### src/rtl/evm_pkg.sv
// Shared types and helpers for the EVM vote tally bank.
package evm_pkg;

  typedef enum logic [1:0] {
    IDLE   = 2'd0,
    OPEN   = 2'd1,
    CLOSED = 2'd2,
    CLEAR  = 2'd3
  } poll_state_t;

  // Largest value representable in a w-bit counter (w < 32).
  function automatic int unsigned cnt_max(input int unsigned w);
    return (32'd1 << w) - 32'd1;
  endfunction

endpackage

### src/rtl/sat_counter.sv
// Increment-and-hold counter with synchronous clear and an at-maximum flag.
module sat_counter
  import evm_pkg::*;
#(
  parameter int unsigned CNT_W = 8
) (
  input  logic             clk,
  input  logic             rst_n,
  input  logic             clr_i,
  input  logic             inc_i,
  output logic [CNT_W-1:0] cnt_o,
  output logic             at_max_o
);

  localparam logic [CNT_W-1:0] MAX = CNT_W'(cnt_max(CNT_W));

  logic [CNT_W-1:0] cnt_q, cnt_d;

  // Clear wins over increment; the count holds once it reaches MAX.
  always_comb begin
    cnt_d = cnt_q;
    if (clr_i) begin
      cnt_d = '0;
    end else if (inc_i && (cnt_q != MAX)) begin
      cnt_d = cnt_q + CNT_W'(1);
    end
  end

  // Counter register with synchronous active-low reset.
  always_ff @(posedge clk) begin
    if (!rst_n) begin
      cnt_q <= '0;
    end else begin
      cnt_q <= cnt_d;
    end
  end

  assign cnt_o    = cnt_q;
  assign at_max_o = (cnt_q == MAX);

endmodule

### src/rtl/vote_tally_bank.sv
// Bank of per-candidate vote counters with a running total, gated by a poll FSM.
module vote_tally_bank
  import evm_pkg::*;
#(
  parameter int unsigned N_CAND = 4,
  parameter int unsigned CNT_W  = 8,
  parameter int unsigned IDX_W  = (N_CAND > 1) ? $clog2(N_CAND) : 1,
  parameter int unsigned TOT_W  = CNT_W + IDX_W
) (
  input  logic              clk,
  input  logic              rst_n,
  input  logic              open_poll,
  input  logic              close_poll,
  input  logic              clear_req,
  input  logic              vote_valid,
  input  logic [IDX_W-1:0]  vote_idx,
  output logic              vote_accept,
  output logic              vote_reject,
  input  logic              rd_en,
  input  logic [IDX_W-1:0]  rd_idx,
  output logic              rd_valid,
  output logic [CNT_W-1:0]  rd_data,
  output logic [TOT_W-1:0]  total,
  output logic [N_CAND-1:0] sat,
  output logic [1:0]        poll_state
);

  localparam logic [CNT_W-1:0] PRE_MAX  = CNT_W'(cnt_max(CNT_W) - 32'd1);
  localparam logic [IDX_W-1:0] LAST_IDX = IDX_W'(N_CAND - 1);

  poll_state_t       state_q;
  logic [IDX_W-1:0]  clr_idx_q;
  logic [TOT_W-1:0]  total_q;
  logic [N_CAND-1:0] sat_q;
  logic              vote_accept_q, vote_reject_q;
  logic              rd_valid_q;
  logic [CNT_W-1:0]  rd_data_q;

  logic [CNT_W-1:0]  cnt_w [N_CAND];
  logic [N_CAND-1:0] at_max_w;
  logic [N_CAND-1:0] inc_c;
  logic [N_CAND-1:0] clr_c;
  logic              vote_ok_c, accept_c, reject_c;
  logic              rd_ok_c;
  logic [CNT_W-1:0]  rd_mux_c;

  // A vote is eligible when polling is open and the index names a real entry.
  assign vote_ok_c = (state_q == OPEN) && vote_valid && (32'(vote_idx) < N_CAND);
  assign accept_c  = |inc_c;
  assign reject_c  = vote_valid && !accept_c;
  assign rd_ok_c   = (state_q == CLOSED) && rd_en && (32'(rd_idx) < N_CAND);

  // One counter per candidate; CLEAR walks the entries one per cycle.
  for (genvar k = 0; k < N_CAND; k++) begin : g_cnt
    assign inc_c[k] = vote_ok_c && (vote_idx == IDX_W'(k)) && !at_max_w[k];
    assign clr_c[k] = (state_q == CLEAR) && (clr_idx_q == IDX_W'(k));

    sat_counter #(.CNT_W(CNT_W)) u_cnt (
      .clk      (clk),
      .rst_n    (rst_n),
      .clr_i    (clr_c[k]),
      .inc_i    (inc_c[k]),
      .cnt_o    (cnt_w[k]),
      .at_max_o (at_max_w[k])
    );
  end

  // Readout multiplexer over the counter bank.
  always_comb begin
    rd_mux_c = '0;
    for (int k = 0; k < N_CAND; k++) begin
      if (rd_idx == IDX_W'(k)) begin
        rd_mux_c = cnt_w[k];
      end
    end
  end

  // Poll FSM plus total, sticky saturation, vote response and read response registers.
  always_ff @(posedge clk) begin
    if (!rst_n) begin
      state_q       <= IDLE;
      clr_idx_q     <= '0;
      total_q       <= '0;
      sat_q         <= '0;
      vote_accept_q <= 1'b0;
      vote_reject_q <= 1'b0;
      rd_valid_q    <= 1'b0;
      rd_data_q     <= '0;
    end else begin
      vote_accept_q <= accept_c;
      vote_reject_q <= reject_c;
      rd_valid_q    <= rd_ok_c;
      rd_data_q     <= rd_ok_c ? rd_mux_c : '0;

      if (accept_c) begin
        total_q <= total_q + TOT_W'(1);
      end
      for (int k = 0; k < N_CAND; k++) begin
        if (inc_c[k] && (cnt_w[k] == PRE_MAX)) begin
          sat_q[k] <= 1'b1;
        end
      end

      case (state_q)
        IDLE: begin
          if (clear_req) begin
            state_q   <= CLEAR;
            clr_idx_q <= '0;
          end else if (open_poll) begin
            state_q <= OPEN;
          end
        end
        OPEN: begin
          if (close_poll) begin
            state_q <= CLOSED;
          end
        end
        CLOSED: begin
          if (clear_req) begin
            state_q   <= CLEAR;
            clr_idx_q <= '0;
          end
        end
        CLEAR: begin
          if (clr_idx_q == LAST_IDX) begin
            state_q   <= IDLE;
            clr_idx_q <= '0;
            total_q   <= '0;
            sat_q     <= '0;
          end else begin
            clr_idx_q <= clr_idx_q + IDX_W'(1);
          end
        end
        default: state_q <= IDLE;
      endcase
    end
  end

  assign vote_accept = vote_accept_q;
  assign vote_reject = vote_reject_q;
  assign rd_valid    = rd_valid_q;
  assign rd_data     = rd_data_q;
  assign total       = total_q;
  assign sat         = sat_q;
  assign poll_state  = state_q;

endmodule

### config.mk
export PLATFORM = ihp-sg13g2
export DESIGN_NAME = vote_tally_bank
export DESIGN_NICKNAME = d
export VERILOG_FILES = /design/src/rtl/evm_pkg.sv /design/src/rtl/sat_counter.sv /design/src/rtl/vote_tally_bank.sv
export SDC_FILE = /design/constraint.sdc
export NUM_CORES = 1
export LEC_CHECK = 0
export BUFFER_PORTS_ARGS = -buffer_cell sg13g2_buf_2
export CORE_MARGIN = 22
export CORE_UTILIZATION = 60
export DETAILED_ROUTE_END_ITERATION = 8
export GPL_TIMING_DRIVEN = 0
export HOLD_SLACK_MARGIN = 0.12
export PLACE_DENSITY_LB_ADDON = 0.1
export SLEW_MARGIN = 10
export SYNTH_ARGS = -nofsm -noshare
export SYNTH_HDL_FRONTEND = slang
export SYNTH_HIERARCHICAL = 1
export SYNTH_SLANG_ARGS = --single-unit
### constraint.sdc
create_clock -name clk -period 2 [get_ports clk]
set_clock_uncertainty 0.05 [all_clocks]
set_input_delay 0.1 -clock clk [delete_from_list [all_inputs] [get_ports clk]]
set_output_delay 0.1 -clock clk [all_outputs]
set_load 0.01 [all_outputs]
Word level (Yosys, flattened, before mapping)
Index checks and enable logic that the tools add are counted.
{"block": "classes", "add_sub_neg": 6, "n_eq_ne": 29, "n_mux": 22, "bitwise_logic": 1, "n_reduce_logical": 42}
{"op": "8-bit equality test, second input constant", "count": 8}
{"op": "8-bit by 1-bit adder with 8-bit output, second input constant", "count": 4}
{"op": "8-bit 2-to-1 mux", "count": 4}
{"op": "8-bit != test, second input constant", "count": 4}
{"op": "10-bit 2-to-1 mux", "count": 3}
{"op": "1-bit logical AND", "count": 23}
{"op": "2-bit equality test, second input constant", "count": 8}
{"op": "2-bit 2-to-1 mux", "count": 7}
{"op": "10-bit by 1-bit adder with 10-bit output, second input constant", "count": 1}
{"op": "2-bit OR reduction", "count": 5}
{"op": "2-bit by 1-bit equality test with 1-bit output, second input constant", "count": 4}
{"op": "2-bit logical NOT", "count": 4}
{"op": "4-bit 2-to-1 mux", "count": 2}
{"op": "2-bit one-hot mux with 4 select lines", "count": 1}
{"op": "1-bit logical NOT", "count": 5}
{"op": "1-bit 2-to-1 mux", "count": 4}
{"op": "2-bit by 1-bit != test with 1-bit output, second input constant", "count": 2}
{"op": "2-bit != test, second input constant", "count": 2}
{"op": "2-bit one-hot mux with 2 select lines", "count": 1}
{"op": "2-bit AND reduction", "count": 2}
{"op": "4-bit AND reduction", "count": 1}
{"op": "4-bit OR reduction", "count": 1}
{"op": "3-bit != test, second input constant", "count": 1}
{"op": "2-bit by 1-bit adder with 2-bit output, second input constant", "count": 1}
{"op": "2 further kinds", "count": 2}
{"block": "word_totals", "register_bits": 61, "output_inout_bits": 27}

Logic depth before layout (Yosys ltp)
Gate-level depths: netlist of run 1.
{"block": "depth", "word_depth": 8, "depth_mapped": 8}

Hierarchy
Netlist of run 1, hierarchy kept.
{"module": "sat_counter", "instances": 4, "cells_each": 46, "area_per_inst_um2": 765.7}
{"module": "vote_tally_bank", "instances": 1, "cells_each": 155, "area_per_inst_um2": 2861.3}

Worst setup path before layout of run 1
OpenSTA, ideal clock, no wires.
{"block": "synth_timing", "kind": "register to register", "from": "reg g_cnt[1].u_cnt.cnt_q[5]", "to": "reg total_q[5] (netlist: total[5])", "setup_time_ns": 0.126, "arrival_time_ns": 1.215, "t_required_ns": 1.824, "path_slack_ns": 0.608, "path_stages_with_launch": 9, "path_buffers": 1, "cell_sequence": "dfrbpq_1 -> and4_1 -> nand3_1 -> nor2_1 -> nor4_2 -> nor4_2 -> buf_4 -> o21ai_1 -> a21oi_1"}
{"block": "synth_via", "elab_chain_cells": 7}
{"element": "from (decl)", "line_no": "sat_counter.sv:17", "rtl": "logic [CNT_W-1:0] cnt_q, cnt_d;"}
{"element": "from (signal assigned)", "line_no": "sat_counter.sv:34", "rtl": "cnt_q <= cnt_d;"}
{"element": "8-bit equality test *", "line_no": "sat_counter.sv:39", "rtl": "assign at_max_o = (cnt_q == MAX);"}
{"element": "net at_max_w[1]", "line_no": "vote_tally_bank.sv:40", "rtl": "logic [N_CAND-1:0] at_max_w;"}
{"element": "1-bit logical NOT *", "line_no": "vote_tally_bank.sv:55", "rtl": "assign inc_c[k] = vote_ok_c && (vote_idx == IDX_W'(k)) && !at_max_w[k];"}
{"element": "1-bit logical AND *", "line_no": "vote_tally_bank.sv:55"}
{"element": "net inc_c[1]", "line_no": "vote_tally_bank.sv:41", "rtl": "logic [N_CAND-1:0] inc_c;"}
{"element": "4-bit OR reduction *", "line_no": "vote_tally_bank.sv:49", "rtl": "assign accept_c = |inc_c;"}
{"element": "10-bit 2-to-1 mux *", "line_no": "vote_tally_bank.sv:95", "rtl": "if (accept_c) begin"}
{"element": "10-bit 2-to-1 mux", "line_no": "vote_tally_bank.sv:125", "rtl": "if (clr_idx_q == LAST_IDX) begin"}
{"element": "10-bit 2-to-1 mux *", "line_no": "vote_tally_bank.sv:104", "rtl": "case (state_q)"}
{"element": "to (signal assigned)", "line_no": "vote_tally_bank.sv:96", "rtl": "total_q <= total_q + TOT_W'(1);"}
{"element": "to (decl)", "line_no": "vote_tally_bank.sv:33", "rtl": "logic [TOT_W-1:0] total_q;"}
Mark *: on every way through the listed nets, which the timed path passes. The rest lies on a longest branch.
A chain may end at the register's enable or synchronous reset.

Final worst setup path of run 1
{"block": "layout_timing", "from": "reg state_q[1] (netlist: poll_state[1])", "to": "reg total_q[1] (netlist: total[1])"}
{"block": "layout_via", "elab_chain_cells": 8, "word_cells_on_any_way": 15}
{"element": "from (decl)", "line_no": "vote_tally_bank.sv:31", "rtl": "poll_state_t state_q;"}
{"element": "from (signal assigned)", "line_no": "vote_tally_bank.sv:81", "rtl": "state_q <= IDLE;"}
{"element": "from (signal assigned)", "line_no": "vote_tally_bank.sv:107", "rtl": "state_q <= CLEAR;"}
{"element": "from (signal assigned)", "line_no": "vote_tally_bank.sv:110", "rtl": "state_q <= OPEN;"}
{"element": "2-bit by 1-bit equality test with 1-bit output *", "line_no": "vote_tally_bank.sv:48", "rtl": "assign vote_ok_c = (state_q == OPEN) && vote_valid && (32'(vote_idx) < N_CAND);"}
{"element": "1-bit logical AND *", "line_no": "vote_tally_bank.sv:48"}
{"element": "1-bit logical AND * (2 in a row)", "line_no": "vote_tally_bank.sv:55"}
{"element": "net inc_c[1]", "line_no": "vote_tally_bank.sv:41"}
{"element": "4-bit OR reduction *", "line_no": "vote_tally_bank.sv:49"}
{"element": "10-bit 2-to-1 mux *", "line_no": "vote_tally_bank.sv:95"}
{"element": "10-bit 2-to-1 mux", "line_no": "vote_tally_bank.sv:125"}
{"element": "10-bit 2-to-1 mux *", "line_no": "vote_tally_bank.sv:104"}
Marked as above.

==> results of run 1 <==
-- cell usage in the layout (no fill, tap or decap), types with 3 or more instances in the layout --
master | synthesis | final
sg13g2_dfrbpq_1 | 61 | 61
sg13g2_tiehi | 5 | 61
sg13g2_a21oi_1 | 45 | 45
sg13g2_buf_2 | 0 | 36
sg13g2_o21ai_1 | 29 | 29
sg13g2_buf_1 | 4 | 22
sg13g2_nand4_1 | 20 | 20
sg13g2_nor2b_1 | 20 | 20
sg13g2_nand3_1 | 19 | 19
sg13g2_inv_1 | 16 | 19
sg13g2_nand2_1 | 18 | 18
sg13g2_buf_8 | 1 | 17
sg13g2_and4_1 | 16 | 16
sg13g2_nor3_1 | 14 | 14
sg13g2_nor2_1 | 12 | 12
sg13g2_and2_1 | 10 | 10
sg13g2_dlygate4sd3_1 | 0 | 10
sg13g2_or3_1 | 9 | 9
sg13g2_and3_1 | 9 | 9
sg13g2_mux4_1 | 8 | 8
sg13g2_buf_4 | 5 | 6
sg13g2_nor4_2 | 5 | 5
sg13g2_nor4_1 | 4 | 4
sg13g2_nand2b_1 | 4 | 4
sg13g2_or2_1 | 3 | 3
-- worst paths after layout --
kind	start	endpoint	slack (ns)	cells after the start
worst min register to register	sat[0]$_SDFF_PN0_	sat[0]$_SDFF_PN0_	0.24	2
worst max-delay path	poll_state[1]$_SDFFE_PN0P_	total[1]$_SDFF_PN0_	0.13	9
worst max register to register	poll_state[1]$_SDFFE_PN0P_	total[1]$_SDFF_PN0_	0.13	9
worst min-delay path	rd_idx[1]	rd_data[5]$_SDFF_PN0_	0.22	3
-- area by class of cell --
cell class | instances | share of cell area
clock buffer | 17 | 0.0533
buffer | 10 | 0.0170
multi-input combinational | 247 | 0.365
clock inverter | 3 | 0.00222
inverter | 16 | 0.0118
tie | 61 | 0.0602
timing repair buffer | 64 | 0.0843
sequential | 61 | 0.406
-- per-stage QoR --
stage / worst slack [ns] / total power [mW] / cell area, um2 / hold WS, ns / util
global route: 0.00157 / 2.81 / 7360 / 0.222 / 0.757
global placement: 0.301 / 1.79 / 6650 / 0.213 / 0.684
detailed placement: 0.0696 / 1.79 / 6770 / 0.221 / 0.697
CTS: 0.0552 / 2.75 / 7340 / 0.216 / 0.756
finish: 0.127 / 2.74 / 7360 / 0.225 / 0.757
floorplan: 0.608 / 1.76 / 6330 / 0.137 / -
-- kinds of logic after synthesis --
family                    after synthesis  synth area share
and+or+nand+nor                       164             0.286
AOI/OAI and AO/OA                      74             0.113
DFF                                    61             0.504
buffers and inverters                  26            0.0358
muxes                                   8            0.0515
other                                   5           0.00613
xor gates and xnor gates                1           0.00245
-- power breakdown --
part	internal [mW]	total, mW	switching, mW
clock network	0.605	0.944	0.338
logic	0.0568	0.122	0.0652
registers	1.66	1.67	0.00793
total	2.33	2.74	0.412
-- metal layers --
layer   global-route usage  vias up
Metal3               0.113       82
Metal4                   0        0
Metal2               0.221     1323
Metal5                   0        -
Metal1                   -     1532
-- tightest hold or removal path: cells and delay by family --
| family | cells | cell delay, ns |
|---|---|---|
| buffers and inverters | 1 | 0.19 |
| muxes | 1 | 0.21 |
| and+or+nand+nor | 1 | 0.07 |
-- repair_timing --
item,4_1_cts,5_1_grt
endpoints found under the setup margin,0,8
setup buffers,0,2
hold buffers,10,0
hold endpoints to repair,15,0
-- flip-flops by register name, indices dropped and copies added (netlist names) --
name,flops
clr_idx_q,2
vote_reject,1
poll_state,2
sat,4
rd_valid,1
vote_accept,1
rd_data,8
total,10
g_cnt.u_cnt/cnt_o,32
==> results by stage, run 1 <==
Critical path:
- The class of the most critical setup path is flop to flop.
- The worst setup path is captured at a flop.
- The critical path required time is 2.14 ns.
- The number of buffers and inverters on the critical path is 4.
- The highest cell delay on the worst timing path is 0.32 ns.
- On the critical path, the stage with the largest delay is an instance of sg13g2_nor4_2.
- The peak fanout along the critical path is 8.
- The signal on the critical path passes through buf_1 -> nand3b_1 -> nor4_2 -> nor4_2 -> buf_2 -> buf_8 -> buf_1 -> or3_1 -> a21oi_1.
- Grouping stages by cell kind, the critical path spends the most delay in simple AND/OR/NAND/NOR gates.
- The worst path arrival time is 2.01 ns.
- The worst setup path is launched from a flop.

Logic synthesis:
- The most area-hungry cell type in the Yosys netlist is sg13g2_dfrbpq_1.
- The most common cell in the synthesized netlist is sg13g2_dfrbpq_1.
- During synthesis, Yosys emitted a total of 7 warnings.
- For this run, the leading register cell type out of synthesis is sg13g2_dfrbpq_1.
- By area the synthesized netlist is led by sg13g2_dfrbpq_1 50%, sg13g2_a21oi_1 6.9%, sg13g2_mux4_1 5.1%.
- The commonest cells after synthesis are 61 x sg13g2_dfrbpq_1, 45 x sg13g2_a21oi_1, 29 x sg13g2_o21ai_1, 20 x sg13g2_nand4_1, 20 x sg13g2_nor2b_1.
- For this run, the register share of the synthesized area comes to 0.504.
- The number of instances in the synthesized netlist is 339.
- The summed instance area of the synthesized netlist is 0.00592 mm2.
- Dividing the synthesized area by the synthesized cell count gives 17.5 um2.
- The fraction of post-synthesis cell area in the top cell type by area is 0.504.
- The synthesized design contains 61 register bits.
- The number of different library cells used by synthesis comes to 25.

Routing:
- The highest metal layer carrying signal wires in the routed design is Metal4.
- The routed design uses 521 um of Metal4 wire.
- The initial DRC count is 239.
- For this run, design rule violations remaining after detail routing come to 0.
- The first TritonRoute pass finished after 4 iterations.
- The routed layout has 2937 vias.
- After detailed routing, the wire length on Metal2 is 6130 um.
- The Metal3 wire length is 4680 um.
- Dividing the detail-routed wire length by the instance count gives 23.7 um.
- The count of nets left with antenna violations once routing finished came out at 0.
- The mean number of vias per cell is 6.13.
- The overall routed net length is 11300 um.

Power:
- The leakage power is 189 nW.
- IR analysis of the VDD net gives a maximum drop of 4.38 mV.
- In this run the power density over the cells is 372 mW/mm2.

Clocking:
- The number of H-tree branching levels is 4.
- The total clock sinks is 61.
- Clock tree synthesis selected as its root buffer the cell sg13g2_buf_4.
- The number of cells upsized or downsized after cts is 0.
- After clock tree synthesis, the clock-pin slew on the worst setup and hold paths is 0.03 ns.
- The maximum clock path buffer count is 2.
- The insertion delay to the later sink of the worst-skew pair is 0.33 ns.
- The number of buffers added by the clock tree synthesis step is 17.
- TritonCTS built the clock tree.

Status:
- The flow ran to the end, but the final reports show violations.
- The final reports fail on fanout limit.

STA:
- The count of pins over their slew limit came to 0.
- The time the final worst path needs with I/O delays and setup is 1.87 ns.
- The number of failing setup endpoints in the final timing report is 0.
- Summed over all failing endpoints, the final setup total negative slack is 0 ns.
- The number of max-fanout violations in the final report is 1.
- The final count of hold timing violations is 0.
- Derived from the worst setup path, the maximum achievable clock frequency is 534 MHz.
- The relative slew slack is 0.856.
- The slew at the pin closest to its max-slew limit is 0.362 ns.
- Setup repair after global routing left no endpoint under its margin.
- In the finished design, the share of the clock period the worst path needs comes to 0.937.

Global route:
- The first-pass GRT wire length is 18100 um.
- The pin count of the biggest net entering global routing is 17.
- For this run, the total global-route usage over all layers was measured as 0.0801.
- The initial antenna violation count came to 0.
- The via count of the first global-routing pass is 2806.
- For this run the aggregate overflow at the end of global routing stands at 0.

Die:
- The area enclosed by the die boundary is 0.0206 mm2.
- The design received a total of 0 well taps at floorplan.
- In this run the count of I/O pins placed on the die edge is 38.
- The initial core utilization is 0.610.
- The die is 143 um tall.
- The die width is 143 um.
- In this run the standard cell core region covers 0.00972 mm2.
- The number of placement rows is 26.

Flow run:
- Across the run, the number of max-cap violations was 0.

Finish:
- The repair_antennas step left the layout with diodes totalling 0.
- Summing all multi-input logic gate instances after layout gives 0.00269 mm2.
- The number of fill cells in the layout is 423.
- The footprint of the flip-flops and latches is 0.00299 mm2.
- After the last flow step, the layout net total stands at 489.
- The area growth from synthesis to layout is 24.2%.
- The finished layout holds 479 standard cells, fillers aside.
- The fraction of layout instances using a drive strength above 1 is 0.134.

Placed design:
- The placed wire-length estimate is 8580 um.
- After detailed placement, the design holds a cell count of 447.
- Routability-driven placement finished with a final weighted congestion of 0.518.
- The count of port buffers added during placement is 35.

Worst hold path:
- The worst hold path belongs to the class input pin to flop.
(Power assumes the default switching activity.)
==> inputs of run 2 (changes only) <==
- CORE_MARGIN: 22 -> 30
- CORE_UTILIZATION: 60 -> 58
- clock period: 2 -> 1.8 ns (I/O delays scaled with it)
==> results by stage, run 2 (synthesis gave the netlist of run 1 again) <==
Die:
- The initial utilization of the core area, before any placement, comes to 0.598.
- The number of placement rows is 26.
- The height of the chip is 161 um.
- The floorplan step defined a die boundary enclosing 0.0259 mm2.
- 38 I/O pins were placed.
- The well-tap cell count is 0.
- The core region area is 0.00991 mm2.
- The die width is 161 um.

Finish:
- The area growth from synthesis to layout is 26.0%.
- Once layout is complete, the cells apart from fillers number 486.
- The number of flip-flops in the largest register is 32.
- The post-layout net count is 496.
- Leaving out fill and tap cells, the most frequent cells in the layout are 61 x sg13g2_tiehi, 59 x sg13g2_dfrbpq_1, 45 x sg13g2_a21oi_1, 40 x sg13g2_buf_2, 29 x sg13g2_o21ai_1.
- Leaving out fill and tap cells, the most frequent cell in the layout is sg13g2_tiehi.
- The diode insertion count for antenna repair is 0.
- For this run, the share of the core covered by cells in the final layout is 0.753.
- The fraction of layout instances using a drive strength above 1 is 0.150.
- The final non-filler cell area is 0.00746 mm2.

Clocking:
- The clock input transition at the sequential cells of the worst setup and hold paths is 0.03 ns.
- The tree is rooted in a sg13g2_buf_4.
- The H-tree generated during clock tree synthesis spans 4 levels.
- CTS saw 61 sinks.
- The clock passes through at most 2 buffers.
- The number of buffers added by the clock tree synthesis step is 17.
- The insertion delay to the later sink of the worst-skew pair is 0.33 ns.
- The CTS tree is built.

Critical path:
- The worst setup slack for register-to-register paths is 0.11 ns.
- The start of the worst register-to-register path is g_cnt[0].u_cnt/cnt_o[5]$_SDFFE_PP0P_.
- The cell count of the worst reg-to-reg path is 10.
- In this run the worst path has a maximum fanout of 8.
- The kind of start point of the critical path is a flop.
- In this run the critical register-to-register path is captured at total[6]$_SDFF_PN0_.
- The worst setup path is of the flop to flop kind.
- Data arrives at the worst endpoint at 1.84 ns.
- The type of destination of the critical path is a flop.
- The critical path required time is 1.95 ns.

Power:
- The overall power consumption is 3.06 mW.
- Summed over all cells, the static leakage comes to 196 nW.
- The worst supply voltage drop on vdd is 3.67 mV.
- The areal power density over the cells is 409 mW/mm2.

Routing:
- The mean number of vias per cell is 6.13.
- The wire length per cell after detailed routing is 24.4 um.
- The count of vias placed by the detailed router is 2979.
- The overall routed net length is 11800 um.
- The first-pass iteration count of the detailed router is 5.
- The initial DRC count is 290.
- The detail route stage leaves a number of antenna-violating nets equal to 0.
- After detailed routing, the number of remaining DRC violations is 0.

STA:
- The final count of hold timing violations is 0.
- The count of pins over their slew limit was 0.
- The share of the clock period used by the worst path after layout is 0.936.
- The fmax is 593 MHz.
- Headroom to the max-slew limit came out at 0.859.
- The number of max-fanout violations in the final report is 1.
- The time the final worst path needs with I/O delays and setup is 1.69 ns.
- The slack of the critical path is 0.115 ns.
- The total negative slack for setup checks is 0 ns.
- The slew at the pin closest to its max-slew limit is 0.353 ns.
- The final-layout worst hold slack is 0.203 ns.
- The number of failing setup endpoints in the final timing report is 0.
- Setup repair after global routing left no endpoint under its margin.

Worst hold path:
- The startpoint of the lowest-slack hold path is rd_idx[1].
- The worst hold path depth is 3.
- The end point of the most critical hold path is rd_data[4]$_SDFF_PN0_.
- The worst min-delay path class is input pin to flop.

Status:
- The final reports fail on fanout limit.
- The flow ran to the end, but the final reports show violations.

Placed design:
- In this run the cell area measured after placement is 0.00676 mm2.
- The count of port buffers added during placement is 35.
- The number of instances in the placed design is 446.
- The congestion estimate from routability-driven global placement came to 0.516.
- Detailed placement finished with a half-perimeter wire length of 8810 um.
- The post-place setup slack is -0.0998 ns.

Global route:
- The first global-routing pass estimated 18600 um of wire.
- Global routing finished with a remaining overflow of 0.
- The via count of the first global-routing pass is 2855.
- The initial antenna violation count is 0.
- Across every metal layer, demand over resource in global routing totals 0.0629.
- Entering global routing, the biggest net connects 17 pins.

Flow run:
- The tool flagged a number of max-cap violations equal to 0.
run 2: changes by cell type in the layout (fill, tap and decap cells not counted):
cell	delta
sg13g2_buf_1	-1
sg13g2_buf_2	+4
sg13g2_and4_1	-3
sg13g2_dlygate4sd3_1	+4
sg13g2_and4_2	+3
sg13g2_dfrbpq_2	+2
sg13g2_dfrbpq_1	-2
run 2: worst max-delay path, stage by stage, from the launching register on:
cell and delay [ns]:
sg13g2_dfrbpq_1 0.28, sg13g2_and4_2 0.27, sg13g2_nand3_1 0.13, sg13g2_nor2_1 0.12, sg13g2_nor4_2 0.07, sg13g2_nor4_2 0.12, sg13g2_buf_2 0.13, sg13g2_buf_4 0.11
sg13g2_buf_2 0.13, sg13g2_o21ai_1 0.09, sg13g2_a21oi_1 0.08
run 2: what timing repair did:
item / CTS / global route
setup buffers: 6 / 0
setup endpoints to repair: 11 / 13
resized for setup: 0 / 9
hold buffers: 14 / 0
endpoints found under the hold margin: 20 / 0
pin swaps: 5 / 0
run 2: area by class of cell:
type | count | area [um2]
sequential | 61 | 2990
timing repair buffer | 71 | 715
multi-input combinational | 247 | 2690
clock inverter | 3 | 16.3
buffer | 10 | 125
tie | 61 | 443
clock buffer | 17 | 392
fill | 427 | 2440
inverter | 16 | 87.1
run 2: per-layer routing:
metal | global-route usage | up-vias | wire length (um)
Metal1 | - | 1539 | -
Metal2 | 0.165 | 1335 | 6330
Metal3 | 0.0930 | 105 | 4980
Metal4 | 0.00173 | 0 | 529
Metal5 | 0 | - | 0
run 2: worst max-delay path by stage:
stage | start | endpoint | slack, ns | cells past startpoint
floorplan | g_cnt[1].u_cnt/cnt_o[5]$_SDFFE_PP0P_ | total[5]$_SDFF_PN0_ | 0.41 | 8
global placement | g_cnt[3].u_cnt/cnt_o[5]$_SDFFE_PP0P_ | total[9]$_SDFF_PN0_ | 0.10 | 8
detailed placement | g_cnt[3].u_cnt/cnt_o[5]$_SDFFE_PP0P_ | total[6]$_SDFF_PN0_ | -0.1 | 9
CTS | g_cnt[2].u_cnt/cnt_o[5]$_SDFFE_PP0P_ | total[6]$_SDFF_PN0_ | 0.03 | 10
global route | g_cnt[0].u_cnt/cnt_o[5]$_SDFFE_PP0P_ | total[6]$_SDFF_PN0_ | 0.007 | 10
finish | g_cnt[0].u_cnt/cnt_o[5]$_SDFFE_PP0P_ | total[6]$_SDFF_PN0_ | 0.11 | 10
run 2: where the power goes:
part | total, mW | internal [mW] | switching (mW)
Clock | 1.05 | 0.673 | 0.379
Combinational | 0.144 | 0.0703 | 0.0736
Sequential | 1.86 | 1.85 | 0.00897
Total | 3.06 | 2.59 | 0.462
